`config.mk`:
```
export PLATFORM = asap7
export DESIGN_NAME = cordic_sched
export DESIGN_NICKNAME = d
export VERILOG_FILES = /design/src/rtl/cordic_pkg.sv /design/src/rtl/cordic_rsp_fifo.sv /design/src/rtl/cordic_sched.sv
export SDC_FILE = /design/constraint.sdc
export NUM_CORES = 2
export LEC_CHECK = 0
export BUFFER_PORTS_ARGS = -buffer_cell BUFx3_ASAP7_75t_R
export CAP_MARGIN = 0
export CORE_UTILIZATION = 55
export CORNER = TC
export CTS_CLUSTER_DIAMETER = 20
export DETAILED_ROUTE_END_ITERATION = 10
export GPL_TIMING_DRIVEN = 0
export HOLD_SLACK_MARGIN = 10.0
export PLACE_DENSITY_LB_ADDON = 0.3
export REMOVE_ABC_BUFFERS = 1
export SLEW_MARGIN = 20
export SYNTH_ARGS = -nofsm -noshare
export SYNTH_HDL_FRONTEND = slang
export SYNTH_HIERARCHICAL = 1
export SYNTH_MINIMUM_KEEP_SIZE = 0
export SYNTH_SLANG_ARGS = --single-unit
```
`constraint.sdc`:
```
# times in ps, capacitances in fF
create_clock -name clk -period 580 [get_ports clk]
set_input_delay 116 -clock clk [delete_from_list [all_inputs] [get_ports clk]]
set_output_delay 116 -clock clk [all_outputs]
set_load 0.5 [all_outputs]
```
`src/rtl/cordic_pkg.sv`:
```
// Shared widths, default pipeline depth and response-entry layout for the
// CORDIC request scheduler and its response buffer.
package cordic_pkg;

    localparam int ANGLE_W     = 25;
    localparam int DATA_W      = 30;
    localparam int QUAD_W      = 3;
    localparam int DEF_LATENCY = 23;
    // Widest tag any requester may use; narrower tags are zero-extended.
    localparam int RSP_TAG_W   = 8;

    typedef struct packed {
        logic                     id;
        logic [RSP_TAG_W-1:0]     tag;
        logic signed [DATA_W-1:0] cos;
        logic signed [DATA_W-1:0] sin;
        logic [QUAD_W-1:0]        quad;
    } rsp_entry_t;

endpackage

```
`src/rtl/cordic_rsp_fifo.sv`:
```
// Synchronous response FIFO. Pointers carry one extra wrap bit so that
// full and empty are distinguishable without a separate counter.
module cordic_rsp_fifo
    import cordic_pkg::*;
#(
    parameter int DEPTH = 32
) (
    input  logic       clk,
    input  logic       rst_n,
    input  logic       wr_en,
    input  rsp_entry_t wr_data,
    input  logic       rd_en,
    output rsp_entry_t rd_data,
    output logic       empty
);

    localparam int AW = $clog2(DEPTH);

    rsp_entry_t     mem [DEPTH];
    logic [AW:0]    wr_ptr;
    logic [AW:0]    rd_ptr;
    logic           full;

    assign empty   = (wr_ptr == rd_ptr);
    assign full    = (wr_ptr[AW] != rd_ptr[AW]) && (wr_ptr[AW-1:0] == rd_ptr[AW-1:0]);
    assign rd_data = mem[rd_ptr[AW-1:0]];

    // Pointer advance; wrap is implicit in the AW+1 bit arithmetic.
    always_ff @(posedge clk or negedge rst_n) begin
        if (!rst_n) begin
            wr_ptr <= '0;
            rd_ptr <= '0;
        end else begin
            if (wr_en && !full)
                wr_ptr <= wr_ptr + 1'b1;
            if (rd_en && !empty)
                rd_ptr <= rd_ptr + 1'b1;
        end
    end

    // Storage array; contents need no reset since pointers gate visibility.
    always_ff @(posedge clk) begin
        if (wr_en && !full)
            mem[wr_ptr[AW-1:0]] <= wr_data;
    end

    // Upstream credit gating must never let a write reach a full buffer.
    always_ff @(posedge clk) begin
        if (rst_n)
            assert (!(wr_en && full)) else $error("cordic_rsp_fifo: write while full");
    end

endmodule

```
`src/rtl/cordic_sched.sv`:
```
// Two-requester round-robin scheduler in front of a fixed-latency CORDIC
// pipeline. Metadata rides a shift register alongside the pipeline and the
// aligned results land in an in-order response FIFO. Issue is credit-gated
// on in-flight + buffered count so the FIFO can never overflow.
module cordic_sched
    import cordic_pkg::*;
#(
    parameter int LATENCY    = DEF_LATENCY,
    parameter int FIFO_DEPTH = 32,
    parameter int TAG_W      = 4
) (
    input  logic                     clk,
    input  logic                     rst_n,
    input  logic                     a_valid,
    output logic                     a_ready,
    input  logic signed [ANGLE_W-1:0] a_angle,
    input  logic [QUAD_W-1:0]        a_quad,
    input  logic [TAG_W-1:0]         a_tag,
    input  logic                     b_valid,
    output logic                     b_ready,
    input  logic signed [ANGLE_W-1:0] b_angle,
    input  logic [QUAD_W-1:0]        b_quad,
    input  logic [TAG_W-1:0]         b_tag,
    output logic signed [ANGLE_W-1:0] pl_angle,
    output logic [QUAD_W-1:0]        pl_quad,
    input  logic signed [DATA_W-1:0] pl_cos,
    input  logic signed [DATA_W-1:0] pl_sin,
    input  logic [QUAD_W-1:0]        pl_quad_o,
    output logic                     rsp_valid,
    input  logic                     rsp_ready,
    output logic                     rsp_id,
    output logic [TAG_W-1:0]         rsp_tag,
    output logic signed [DATA_W-1:0] rsp_cos,
    output logic signed [DATA_W-1:0] rsp_sin,
    output logic [QUAD_W-1:0]        rsp_quad,
    output logic [5:0]               outstanding
);

    logic                       prio;       // 0: A wins a tie, 1: B wins
    logic                       pop;
    logic                       credit_ok;
    logic                       gnt_a;
    logic                       gnt_b;
    logic                       issue;
    logic [5:0]                 out_after_pop;
    logic [TAG_W-1:0]           issue_tag;

    logic [LATENCY:0]              vld_pipe;
    logic [LATENCY:0]              id_pipe;
    logic [LATENCY:0][TAG_W-1:0]   tag_pipe;

    rsp_entry_t                 wr_entry;
    rsp_entry_t                 rd_entry;
    logic                       fifo_empty;

    // A slot freed by this cycle's pop can be reused in the same cycle.
    assign pop           = rsp_valid && rsp_ready;
    assign out_after_pop = outstanding - {5'd0, pop};
    assign credit_ok     = (out_after_pop < 6'(FIFO_DEPTH));

    assign gnt_a   = a_valid && (!b_valid || !prio);
    assign gnt_b   = b_valid && (!a_valid ||  prio);
    // rst_n gating keeps both readies low for the whole reset window.
    assign a_ready = rst_n && gnt_a && credit_ok;
    assign b_ready = rst_n && gnt_b && credit_ok;
    assign issue   = a_ready || b_ready;
    assign issue_tag = b_ready ? b_tag : a_tag;

    // Pipeline input register: granted request, or a zero bubble.
    always_ff @(posedge clk or negedge rst_n) begin
        if (!rst_n) begin
            pl_angle <= '0;
            pl_quad  <= '0;
        end else if (issue) begin
            pl_angle <= b_ready ? b_angle : a_angle;
            pl_quad  <= b_ready ? b_quad  : a_quad;
        end else begin
            pl_angle <= '0;
            pl_quad  <= '0;
        end
    end

    // Round-robin pointer: after a grant, the other requester gets priority.
    always_ff @(posedge clk or negedge rst_n) begin
        if (!rst_n)
            prio <= 1'b0;
        else if (issue)
            prio <= a_ready;
    end

    // Valid bits only need reset; clearing them discards everything in flight.
    always_ff @(posedge clk or negedge rst_n) begin
        if (!rst_n)
            vld_pipe <= '0;
        else
            vld_pipe <= {vld_pipe[LATENCY-1:0], issue};
    end

    // Metadata delay line; stage LATENCY lines up with pl_cos/pl_sin.
    always_ff @(posedge clk) begin
        id_pipe  <= {id_pipe[LATENCY-1:0], b_ready};
        tag_pipe <= {tag_pipe[LATENCY-1:0], issue_tag};
    end

    // In-flight plus buffered count; issue and pop together cancel out.
    always_ff @(posedge clk or negedge rst_n) begin
        if (!rst_n)
            outstanding <= '0;
        else
            outstanding <= outstanding + {5'd0, issue} - {5'd0, pop};
    end

    always_comb begin
        wr_entry      = '0;
        wr_entry.id   = id_pipe[LATENCY];
        wr_entry.tag  = RSP_TAG_W'(tag_pipe[LATENCY]);
        wr_entry.cos  = pl_cos;
        wr_entry.sin  = pl_sin;
        wr_entry.quad = pl_quad_o;
    end

    cordic_rsp_fifo #(
        .DEPTH   (FIFO_DEPTH)
    ) u_rsp_fifo (
        .clk     (clk),
        .rst_n   (rst_n),
        .wr_en   (vld_pipe[LATENCY]),
        .wr_data (wr_entry),
        .rd_en   (pop),
        .rd_data (rd_entry),
        .empty   (fifo_empty)
    );

    assign rsp_valid = !fifo_empty;
    assign rsp_id    = rd_entry.id;
    assign rsp_tag   = rd_entry.tag[TAG_W-1:0];
    assign rsp_cos   = rd_entry.cos;
    assign rsp_sin   = rd_entry.sin;
    assign rsp_quad  = rd_entry.quad;

    // Tags are zero-extended on the way in, so the spare bits stay clear.
    always_ff @(posedge clk) begin
        if (rst_n && rsp_valid)
            assert ((rd_entry.tag >> TAG_W) == '0) else $error("cordic_sched: tag high bits set");
    end

endmodule

```
`asap7_excerpts/config.mk`:
```
# From asap7/config.mk (excerpt)
# A value set with ?= is a default, which the design's own settings replace.
export DONT_USE_CELLS          = *x1p*_ASAP7* *xp*_ASAP7*
export DONT_USE_CELLS          += SDF* ICG*
export IO_PLACER_H             ?= M4
export IO_PLACER_V             ?= M5
export MIN_ROUTING_LAYER       ?= M2
export MIN_CLK_ROUTING_LAYER   ?= M4
export MAX_ROUTING_LAYER       ?= M7
```
`asap7_excerpts/tech.lef`:
```
# From asap7/lef/asap7_tech_1x_201209.lef (excerpt)
LAYER M1
  TYPE ROUTING ;
  DIRECTION VERTICAL ;
  PITCH 0.036 ;
  WIDTH 0.018 ;
END M1
LAYER M2
  TYPE ROUTING ;
  DIRECTION HORIZONTAL ;
  WIDTH 0.018 ;
  PITCH 0.045 0.036 ;
END M2
LAYER M3
  TYPE ROUTING ;
  DIRECTION VERTICAL ;
  PITCH 0.036 ;
  WIDTH 0.018 ;
END M3
LAYER M4
  TYPE ROUTING ;
  DIRECTION HORIZONTAL ;
  PITCH 0.048 ;
  WIDTH 0.024 ;
END M4
LAYER M5
  TYPE ROUTING ;
  DIRECTION VERTICAL ;
  PITCH 0.048 ;
  WIDTH 0.024 ;
END M5
LAYER M6
  TYPE ROUTING ;
  DIRECTION HORIZONTAL ;
  PITCH 0.064 ;
  WIDTH 0.032 ;
END M6
LAYER M7
  TYPE ROUTING ;
  DIRECTION VERTICAL ;
  PITCH 0.064 ;
  WIDTH 0.032 ;
  TYPE ROUTING ;
  DIRECTION VERTICAL ;
END M7
# From asap7/lef/asap7sc7p5t_28_R_1x_220121a.lef (excerpt)
SITE asap7sc7p5t
  CLASS CORE ;
  SIZE 0.054 BY 0.270 ;
END asap7sc7p5t
```
`asap7_excerpts/setRC.tcl`:
```
# From asap7/setRC.tcl (excerpt)
# Resistance in kohm and capacitance in fF, per um of wire. Final timing uses extracted values instead.
set_layer_rc -layer M2 -resistance 4.62311E-02 -capacitance 1.84542E-01
set_layer_rc -layer M3 -resistance 3.63251E-02 -capacitance 1.53955E-01
set_layer_rc -layer M4 -resistance 2.03083E-02 -capacitance 1.89434E-01
set_layer_rc -layer M5 -resistance 1.93005E-02 -capacitance 1.71593E-01
set_layer_rc -layer M6 -resistance 1.18619E-02 -capacitance 1.76146E-01
set_layer_rc -layer M7 -resistance 1.25311E-02 -capacitance 1.47030E-01
set_wire_rc -signal -resistance 3.23151E-02 -capacitance 1.73323E-01
set_wire_rc -clock -resistance 5.13971E-02 -capacitance 1.44549E-01
```
`asap7_excerpts/cells.lib`:
```
/* Parts of the Liberty data used for synthesis and timing (excerpt, values as in the source). It
   holds, for a selection of cell families, the type with the most total area after synthesis. Some
   cells of the worst setup path after synthesis are included. Delay tables are given for some arcs
   of that path. The other tables are samples, cut to their first index points. All files have the
   units and conditions of the first. Everything else is left out. */
/* asap7/lib/NLDM/asap7sc7p5t_AO_RVT_TT_nldm_211120.lib.gz */
library (asap7sc7p5t_AO_RVT_TT_nldm_211120) {
  delay_model : table_lookup;
  capacitive_load_unit (1,ff);
  leakage_power_unit : "1pW";
  time_unit : "1ps";
  voltage_unit : "1V";
  nom_temperature : 25;
  nom_voltage : 0.7;
  operating_conditions (PVT_0P7V_25C) {
    process : 1;
    temperature : 25;
    voltage : 0.7;
  }
  lu_table_template (delay_template_7x7_x1) {
    variable_1 : input_net_transition;
    variable_2 : total_output_net_capacitance;
  }
  cell (AO21x1_ASAP7_75t_R) {
    area : 0.08748;
    leakage_power () {
      value : 121.333;
    }
    pin (Y) {
      direction : output;
      function : "(A1 * A2) + (B)";
    }
    pin (A1) {
      direction : input;
      capacitance : 0.556025;
    }
    pin (A2) {
      direction : input;
      capacitance : 0.57002;
    }
    pin (B) {
      direction : input;
      capacitance : 0.570737;
    }
  }
  cell (AO31x2_ASAP7_75t_R) {
    area : 0.23328;
    pin (Y) {
      direction : output;
      function : "(A1 * A2 * A3) + (B)";
      timing () {
        related_pin : "A1";
        timing_sense : positive_unate;
        timing_type : combinational;
        cell_fall (delay_template_7x7_x1) {
          index_1 ("5, 10, 20, 40, 80, 160, 320");
          index_2 ("1.44, 2.88, 5.76, 11.52, 23.04, 46.08, 92.16");
          values ( \
            "18.2272, 21.2563, 26.4675, 36.0968, 54.9154, 92.3644, 167.194", \
            "19.5061, 22.535, 27.7563, 37.3966, 56.2161, 93.6712, 168.501", \
            "21.9419, 24.963, 30.1623, 39.8018, 58.6131, 96.0644, 170.894", \
            "25.7591, 28.8925, 34.2236, 43.9711, 62.8049, 100.269, 175.105", \
            "31.0986, 34.431, 39.9272, 49.7719, 68.78, 106.242, 181.075", \
            "38.4774, 42.1077, 47.89, 57.9418, 76.9599, 114.579, 189.49", \
            "48.5547, 52.6884, 59.0299, 69.5166, 88.6872, 126.274, 201.503" \
          );
        }
      }
    }
    pin (A1) {
      direction : input;
      capacitance : 1.10756;
    }
    pin (A2) {
      direction : input;
      capacitance : 1.03094;
    }
    pin (A3) {
      direction : input;
      capacitance : 1.02065;
    }
    pin (B) {
      direction : input;
      capacitance : 0.911775;
    }
  }
}
/* asap7/lib/NLDM/asap7sc7p5t_INVBUF_RVT_TT_nldm_220122.lib.gz */
library (asap7sc7p5t_INVBUF_RVT_TT_nldm_211120) {
  cell (INVx1_ASAP7_75t_R) {
    area : 0.04374;
    leakage_power () {
      value : 51.1588;
    }
    pin (Y) {
      direction : output;
      function : "!A";
    }
    pin (A) {
      direction : input;
      capacitance : 0.619928;
    }
  }
}
/* asap7/lib/NLDM/asap7sc7p5t_OA_RVT_TT_nldm_211120.lib.gz */
library (asap7sc7p5t_OA_RVT_TT_nldm_211120) {
  cell (OA211x2_ASAP7_75t_R) {
    area : 0.11664;
    leakage_power () {
      value : 158.446;
    }
    pin (Y) {
      direction : output;
      function : "(A1 * B * C) + (A2 * B * C)";
    }
    pin (A1) {
      direction : input;
      capacitance : 0.488092;
    }
    pin (A2) {
      direction : input;
      capacitance : 0.516908;
    }
    pin (B) {
      direction : input;
      capacitance : 0.393812;
    }
    pin (C) {
      direction : input;
      capacitance : 0.404454;
    }
  }
}
/* asap7/lib/NLDM/asap7sc7p5t_SEQ_RVT_TT_nldm_220123.lib */
library (asap7sc7p5t_SEQ_RVT_TT_nldm_220123) {
  lu_table_template (delay_template_7x7) {
    variable_1 : input_net_transition;
    variable_2 : total_output_net_capacitance;
  }
  power_lut_template (passive_power_template_7x1) {
    variable_1 : input_transition_time;
  }
  cell (DFFASRHQNx1_ASAP7_75t_R) {
    area : 0.37908;
    pin (QN) {
      direction : output;
      function : "IQN";
      timing () {
        related_pin : "CLK";
        timing_sense : non_unate;
        timing_type : rising_edge;
        cell_fall (delay_template_7x7) {
          index_1 ("5, 10, 20, 40, 80, 160, 320");
          index_2 ("0.72, 1.44, 2.88, 5.76, 11.52, 23.04, 46.08");
          values ( \
            "52.3163, 58.133, 67.2161, 80.6453, 102.26, 141.037, 216.121", \
            "54.0278, 59.8579, 68.9454, 82.3745, 103.994, 142.767, 217.848", \
            "57.3852, 63.2169, 72.3062, 85.7377, 107.359, 146.133, 221.215", \
            "63.0432, 68.8819, 77.9739, 91.4094, 113.046, 151.79, 226.828", \
            "71.2421, 77.1001, 86.1947, 99.6339, 121.274, 160.028, 235.072", \
            "82.509, 88.3227, 97.4044, 110.844, 132.466, 171.227, 246.26", \
            "97.6352, 103.419, 112.47, 125.896, 147.549, 186.348, 261.403" \
          );
        }
      }
    }
    pin (CLK) {
      direction : input;
      capacitance : 0.462899;
    }
    pin (D) {
      direction : input;
      capacitance : 0.561679;
    }
    pin (RESETN) {
      direction : input;
      capacitance : 0.73979;
    }
    pin (SETN) {
      direction : input;
      capacitance : 1.07945;
    }
    ff (IQN,IQNN) {
      clear : "!SETN";
      clocked_on : "CLK";
      next_state : "!D";
      preset : "!RESETN";
    }
  }
  cell (DFFHQNx1_ASAP7_75t_R) {
    area : 0.2916;
    leakage_power () {
      value : 229.737;
    }
    pin (QN) {
      direction : output;
      function : "IQN";
    }
    pin (CLK) {
      direction : input;
      capacitance : 0.474736;
      internal_power () {
        when : "(!D * !QN)";
        fall_power (passive_power_template_7x1) {
          index_1 ("5, 10, 20");
          values ( \
            "0.573837, 0.570405, 0.564506" \
          );
        }
      }
    }
    pin (D) {
      direction : input;
      capacitance : 0.558822;
    }
    ff (IQN,IQNN) {
      clocked_on : "CLK";
      next_state : "!D";
    }
  }
}
```
* Use of the excerpt's cells after synthesis
Cells by type:
- DFFHQNx1 | number 2424, area 706.838 sq um
- AO21x1 | number 1580, area 138.218 sq um
- OA211x2 | number 1153, area 134.486 sq um
- INVx1 | number 2504, area 109.525 sq um
- DFFASRHQNx1 | number 71, area 26.915 sq um
- AO31x2 | number 1, area 0.233 sq um
- types not in the excerpt (36) | number 6599, area 623.222 sq um
- total | number 14332, area 1739.438 sq um

* Worst setup path after synthesis, arc by arc
No wires, ideal clock.
Launch: kind flip-flop to flip-flop, launch clock arrival 0.0 ps
Arcs:
- DFFASRHQNx1 | pins CLK -> QN, edges rise -> fall, slew at the input 0.0 ps, fanout 1, load capacitance 1.20 fF, cell delay 54.5 ps, arrival at the output 54.5 ps
- BUFx6f | pins A -> Y, edges fall -> fall, slew at the input 25.6 ps, fanout 9, load capacitance 6.23 fF, cell delay 25.5 ps, arrival at the output 80.0 ps
- XOR2x2 | pins A -> Y, edges fall -> fall, slew at the input 12.2 ps, fanout 2, load capacitance 1.35 fF, cell delay 28.0 ps, arrival at the output 108.0 ps
- AO221x1 | pins C -> Y, edges fall -> fall, slew at the input 11.6 ps, fanout 2, load capacitance 1.10 fF, cell delay 32.9 ps, arrival at the output 140.9 ps
- OR4x1 | pins C -> Y, edges fall -> fall, slew at the input 15.2 ps, fanout 7, load capacitance 4.28 fF, cell delay 54.1 ps, arrival at the output 195.0 ps
- INVx1 | pins A -> Y, edges fall -> rise, slew at the input 37.6 ps, fanout 2, load capacitance 1.14 fF, cell delay 18.0 ps, arrival at the output 213.0 ps
- INVx1 | pins A -> Y, edges rise -> fall, slew at the input 20.3 ps, fanout 5, load capacitance 3.21 fF, cell delay 19.6 ps, arrival at the output 232.6 ps
- AO31x2 | pins A1 -> Y, edges fall -> fall, slew at the input 25.1 ps, fanout 3, load capacitance 2.48 fF, cell delay 25.1 ps, arrival at the output 257.7 ps
- AO21x1 | pins A1 -> Y, edges fall -> fall, slew at the input 12.7 ps, fanout 5, load capacitance 3.41 fF, cell delay 32.1 ps, arrival at the output 289.8 ps
- XOR2x2 | pins B -> Y, edges fall -> rise, slew at the input 27.2 ps, fanout 2, load capacitance 1.96 fF, cell delay 41.2 ps, arrival at the output 331.1 ps
- NOR2x1 | pins B -> Y, edges rise -> fall, slew at the input 15.2 ps, fanout 1, load capacitance 2.00 fF, cell delay 15.2 ps, arrival at the output 346.2 ps
- FAx1 | pins B -> CON, edges fall -> rise, slew at the input 28.5 ps, fanout 3, load capacitance 2.08 fF, cell delay 38.9 ps, arrival at the output 385.1 ps
- OR2x2 | pins A -> Y, edges rise -> rise, slew at the input 58.2 ps, fanout 1, load capacitance 0.57 fF, cell delay 31.5 ps, arrival at the output 416.6 ps
- OA21x2 | pins B -> Y, edges rise -> rise, slew at the input 9.1 ps, fanout 1, load capacitance 0.94 fF, cell delay 21.5 ps, arrival at the output 438.1 ps
- XNOR2x2 | pins B -> Y, edges rise -> fall, slew at the input 10.2 ps, fanout 1, load capacitance 0.56 fF, cell delay 33.5 ps, arrival at the output 471.5 ps
At the end point: data arrival time 471.5 ps, data required time 571.5 ps, slack 100.0 ps

==> flow_summary_export.csv <==
group,metric,value,unit
floorplanning,dieArea,3230,µm²
detailed_routing,num_vias,131649,
sta,hold_ws,23.3,ps
setup_path,cpMostUsedCell,"BUFx12f",
detailed_routing,drc,0,
detailed_routing,vias_per_cell,8.94,
setup_path,critPathLaunchType,"flip-flop",
floorplanning,die_h,56.8,µm
global_route,grt_pass1_wl,68600,µm
detailed_routing,dr.pass1.iters,6,
cells_and_area,final_common_cell,"INVx1",
power,p_per_area,9220,nW/µm²
placement,gp_congestion,0.550,
synth,ys.warnings.count,33,
status,violations,"setup timing",
synth,synthCells,13636,
setup_path,cpLargestDelayFamily,"buffers and inverters",
setup_path,cpPeakStageDelay,66,ps
cts,cts_max_level,3,
cts,clock-root-buffer,"BUFx16f",
global_route,grt_pass1_vias,113496,
sta,period_needed,808,ps
cells_and_area,syn2layout_area_growth,14.0,%
sta,rsz0062_at_grt,"true",
cts,clock_path_buffers,3,
sta,fin_crit_sh,139,%
floorplanning,core.rowCount,202,
synth,synth_area,1650,µm²
cts,cts_buffers,121,
detailed_routing,drt-initial-drc-count,3707,
placement,dp_hpwl,31300,µm
setup_path,crit_type,"reg -> out",
sta,tightest_slew,275,ps
sta,final_hold_viol_count,0,
placement,dp_slack,-345,ps
setup_path,cp.required,464,ps
placement,io_buffers,236,
detailed_routing,routed_wl,50500,µm
cts,cts_tree,"done",
cts,cts_num_sinks,2367,
global_route,grt_max_degree,74,
setup_path,worst_setup_path_startpoint,"u_rsp_fifo/rd_ptr[0]",
sta,setup_viol,258,
min_path,hold_path.class,"in -> async",
setup_path,cp_max_fo,5,
cells_and_area,layout.nets,14147,
cells_and_area,final_core_util,63.1,%
flow_run,max_cap_violations,0,
floorplanning,start_util,55.3,%
floorplanning,ios,237,
power,p_leak,2100,nW
setup_path,cp-end-kind,"output pin",
setup_path,r2r_slack,-29,ps
sta,relSlewSlack,13.9,%
sta,slew_viol_final,0,
setup_path,rr_startpoint,"u_rsp_fifo/rd_ptr[1]",
detailed_routing,wire_per_inst,3.43,µm
sta,setup_ws,-228,ps
setup_path,r2r-end,"u_rsp_fifo/mem[12][61]",
global_route,grt_overflow,0,
setup_path,cpMaxStageDelayCell,"DFFASRHQNx1",
setup_path,crit_buf_inv,21,
setup_path,crit_cells,25,
cts,clk_pin_slew_worst_paths,20,ps
status,status,"finished, violations left",
cells_and_area,drive_gt1_share,27.7,%
sta,fmax,1240,MHz
sta,finClkSkew,16.6,ps
synth,syn_area_per_cell,0.121,µm²
cells_and_area,layout_common_cells,"2372 x INVx1, 2296 x DFFHQNx1, 1492 x AO21x1",
setup_path,cp.arrival,692,ps
detailed_routing,final_antenna_net_count,0,
power,peakVddDrop,0.00502,V
global_route,grt.total_usage,17.2,%
floorplanning,die_w,56.8,µm
power,finalPower,17.4,mW
floorplanning,coreArea,2990,µm²
setup_path,crit_end,"rsp_cos[24]",
cells_and_area,n_antenna_cell,0,
setup_path,worstRegToRegCells,18,
cts,clock_latency,118,ps
-- per-layer routing --
layer  up-vias  track usage (%)  wire, µm
M4        1707             5.42      9240
M7           -           0.0801        38
M5         100             3.64      2050
M2       70376             38.9     14800
M1       45695                -         -
M3       13752             35.8     24200
M6          19           0.0361       128
-- through the flow --
stage	cells	area (µm²)	TNS, ps
2_1_floorplan	12279	1530	-
5_1_grt	14728	1890	-11227
3_5_place_dp	13919	1720	-88142
4_1_cts	14448	1850	-11534
3_3_place_gp	13123	1570	-
6_report	14728	1890	-11509
-- timing repair --
item	CTS	global route
hold buffers	60	2
cloned	48	50
hold endpoints to repair	32	11
resized for setup	380	219
pin swaps	116	184
setup buffers	192	261
endpoints found under the setup margin	1884	768
-- state kept, by name, summed over array words and instances (netlist names) --
signal / cells
tag_pipe: 96
pl_angle: 25
prio: 1
vld_pipe: 24
pl_quad: 3
u_rsp_fifo/mem: 2176
outstanding: 6
u_rsp_fifo/wr_ptr: 6
id_pipe: 24
u_rsp_fifo/rd_ptr: 6
-- worst min-delay path by stage --
stage / slack [ps] / end / from
finish: 23 / vld_pipe[7] / rst_n
global route: 17 / vld_pipe[7] / rst_n
CTS: 10 / tag_pipe[1] / b_tag[1]
detailed placement: 43 / tag_pipe[69] / tag_pipe[65]
global placement: 43 / tag_pipe[14] / tag_pipe[10]
floorplan: 42 / id_pipe[10] / id_pipe[9]
-- where the power goes --
| group | switching (mW) | internal, mW |
|---|---|---|
| registers | 0.210 | 5.37 |
| logic | 3.29 | 4.17 |
| clock network | 1.79 | 2.54 |
-- area by class of cell --
class                   instances  area, µm²
clock buffers                 178       64.8
clock inverters                51       5.83
fillers                     12953       1100
inverters                    2377        105
multi-input cells            7469        732
flip-flops and latches       2367        696
well taps                     608       17.7
tie cells                      71       3.11
repair buffers               1605        261
repair inverters                2      0.233
-- worst reg2reg max path, stage by stage, from the launching register on --
cell and delay (ps):
DFFASRHQNx1 64, BUFx6f 24, BUFx12f 17, BUFx12f 17, BUFx12f 20, INVx13 11, BUFx16f 24, BUFx12f 20
BUFx3 26, AOI221x1 23, AND4x2 58, BUFx16f 35, BUFx12f 36, NOR2x2 51, BUFx6f 34, BUFx6f 25
BUFx6f 28, BUFx6f 38, OA21x2 44
Note: power is estimated with default switching activity, not from simulation.
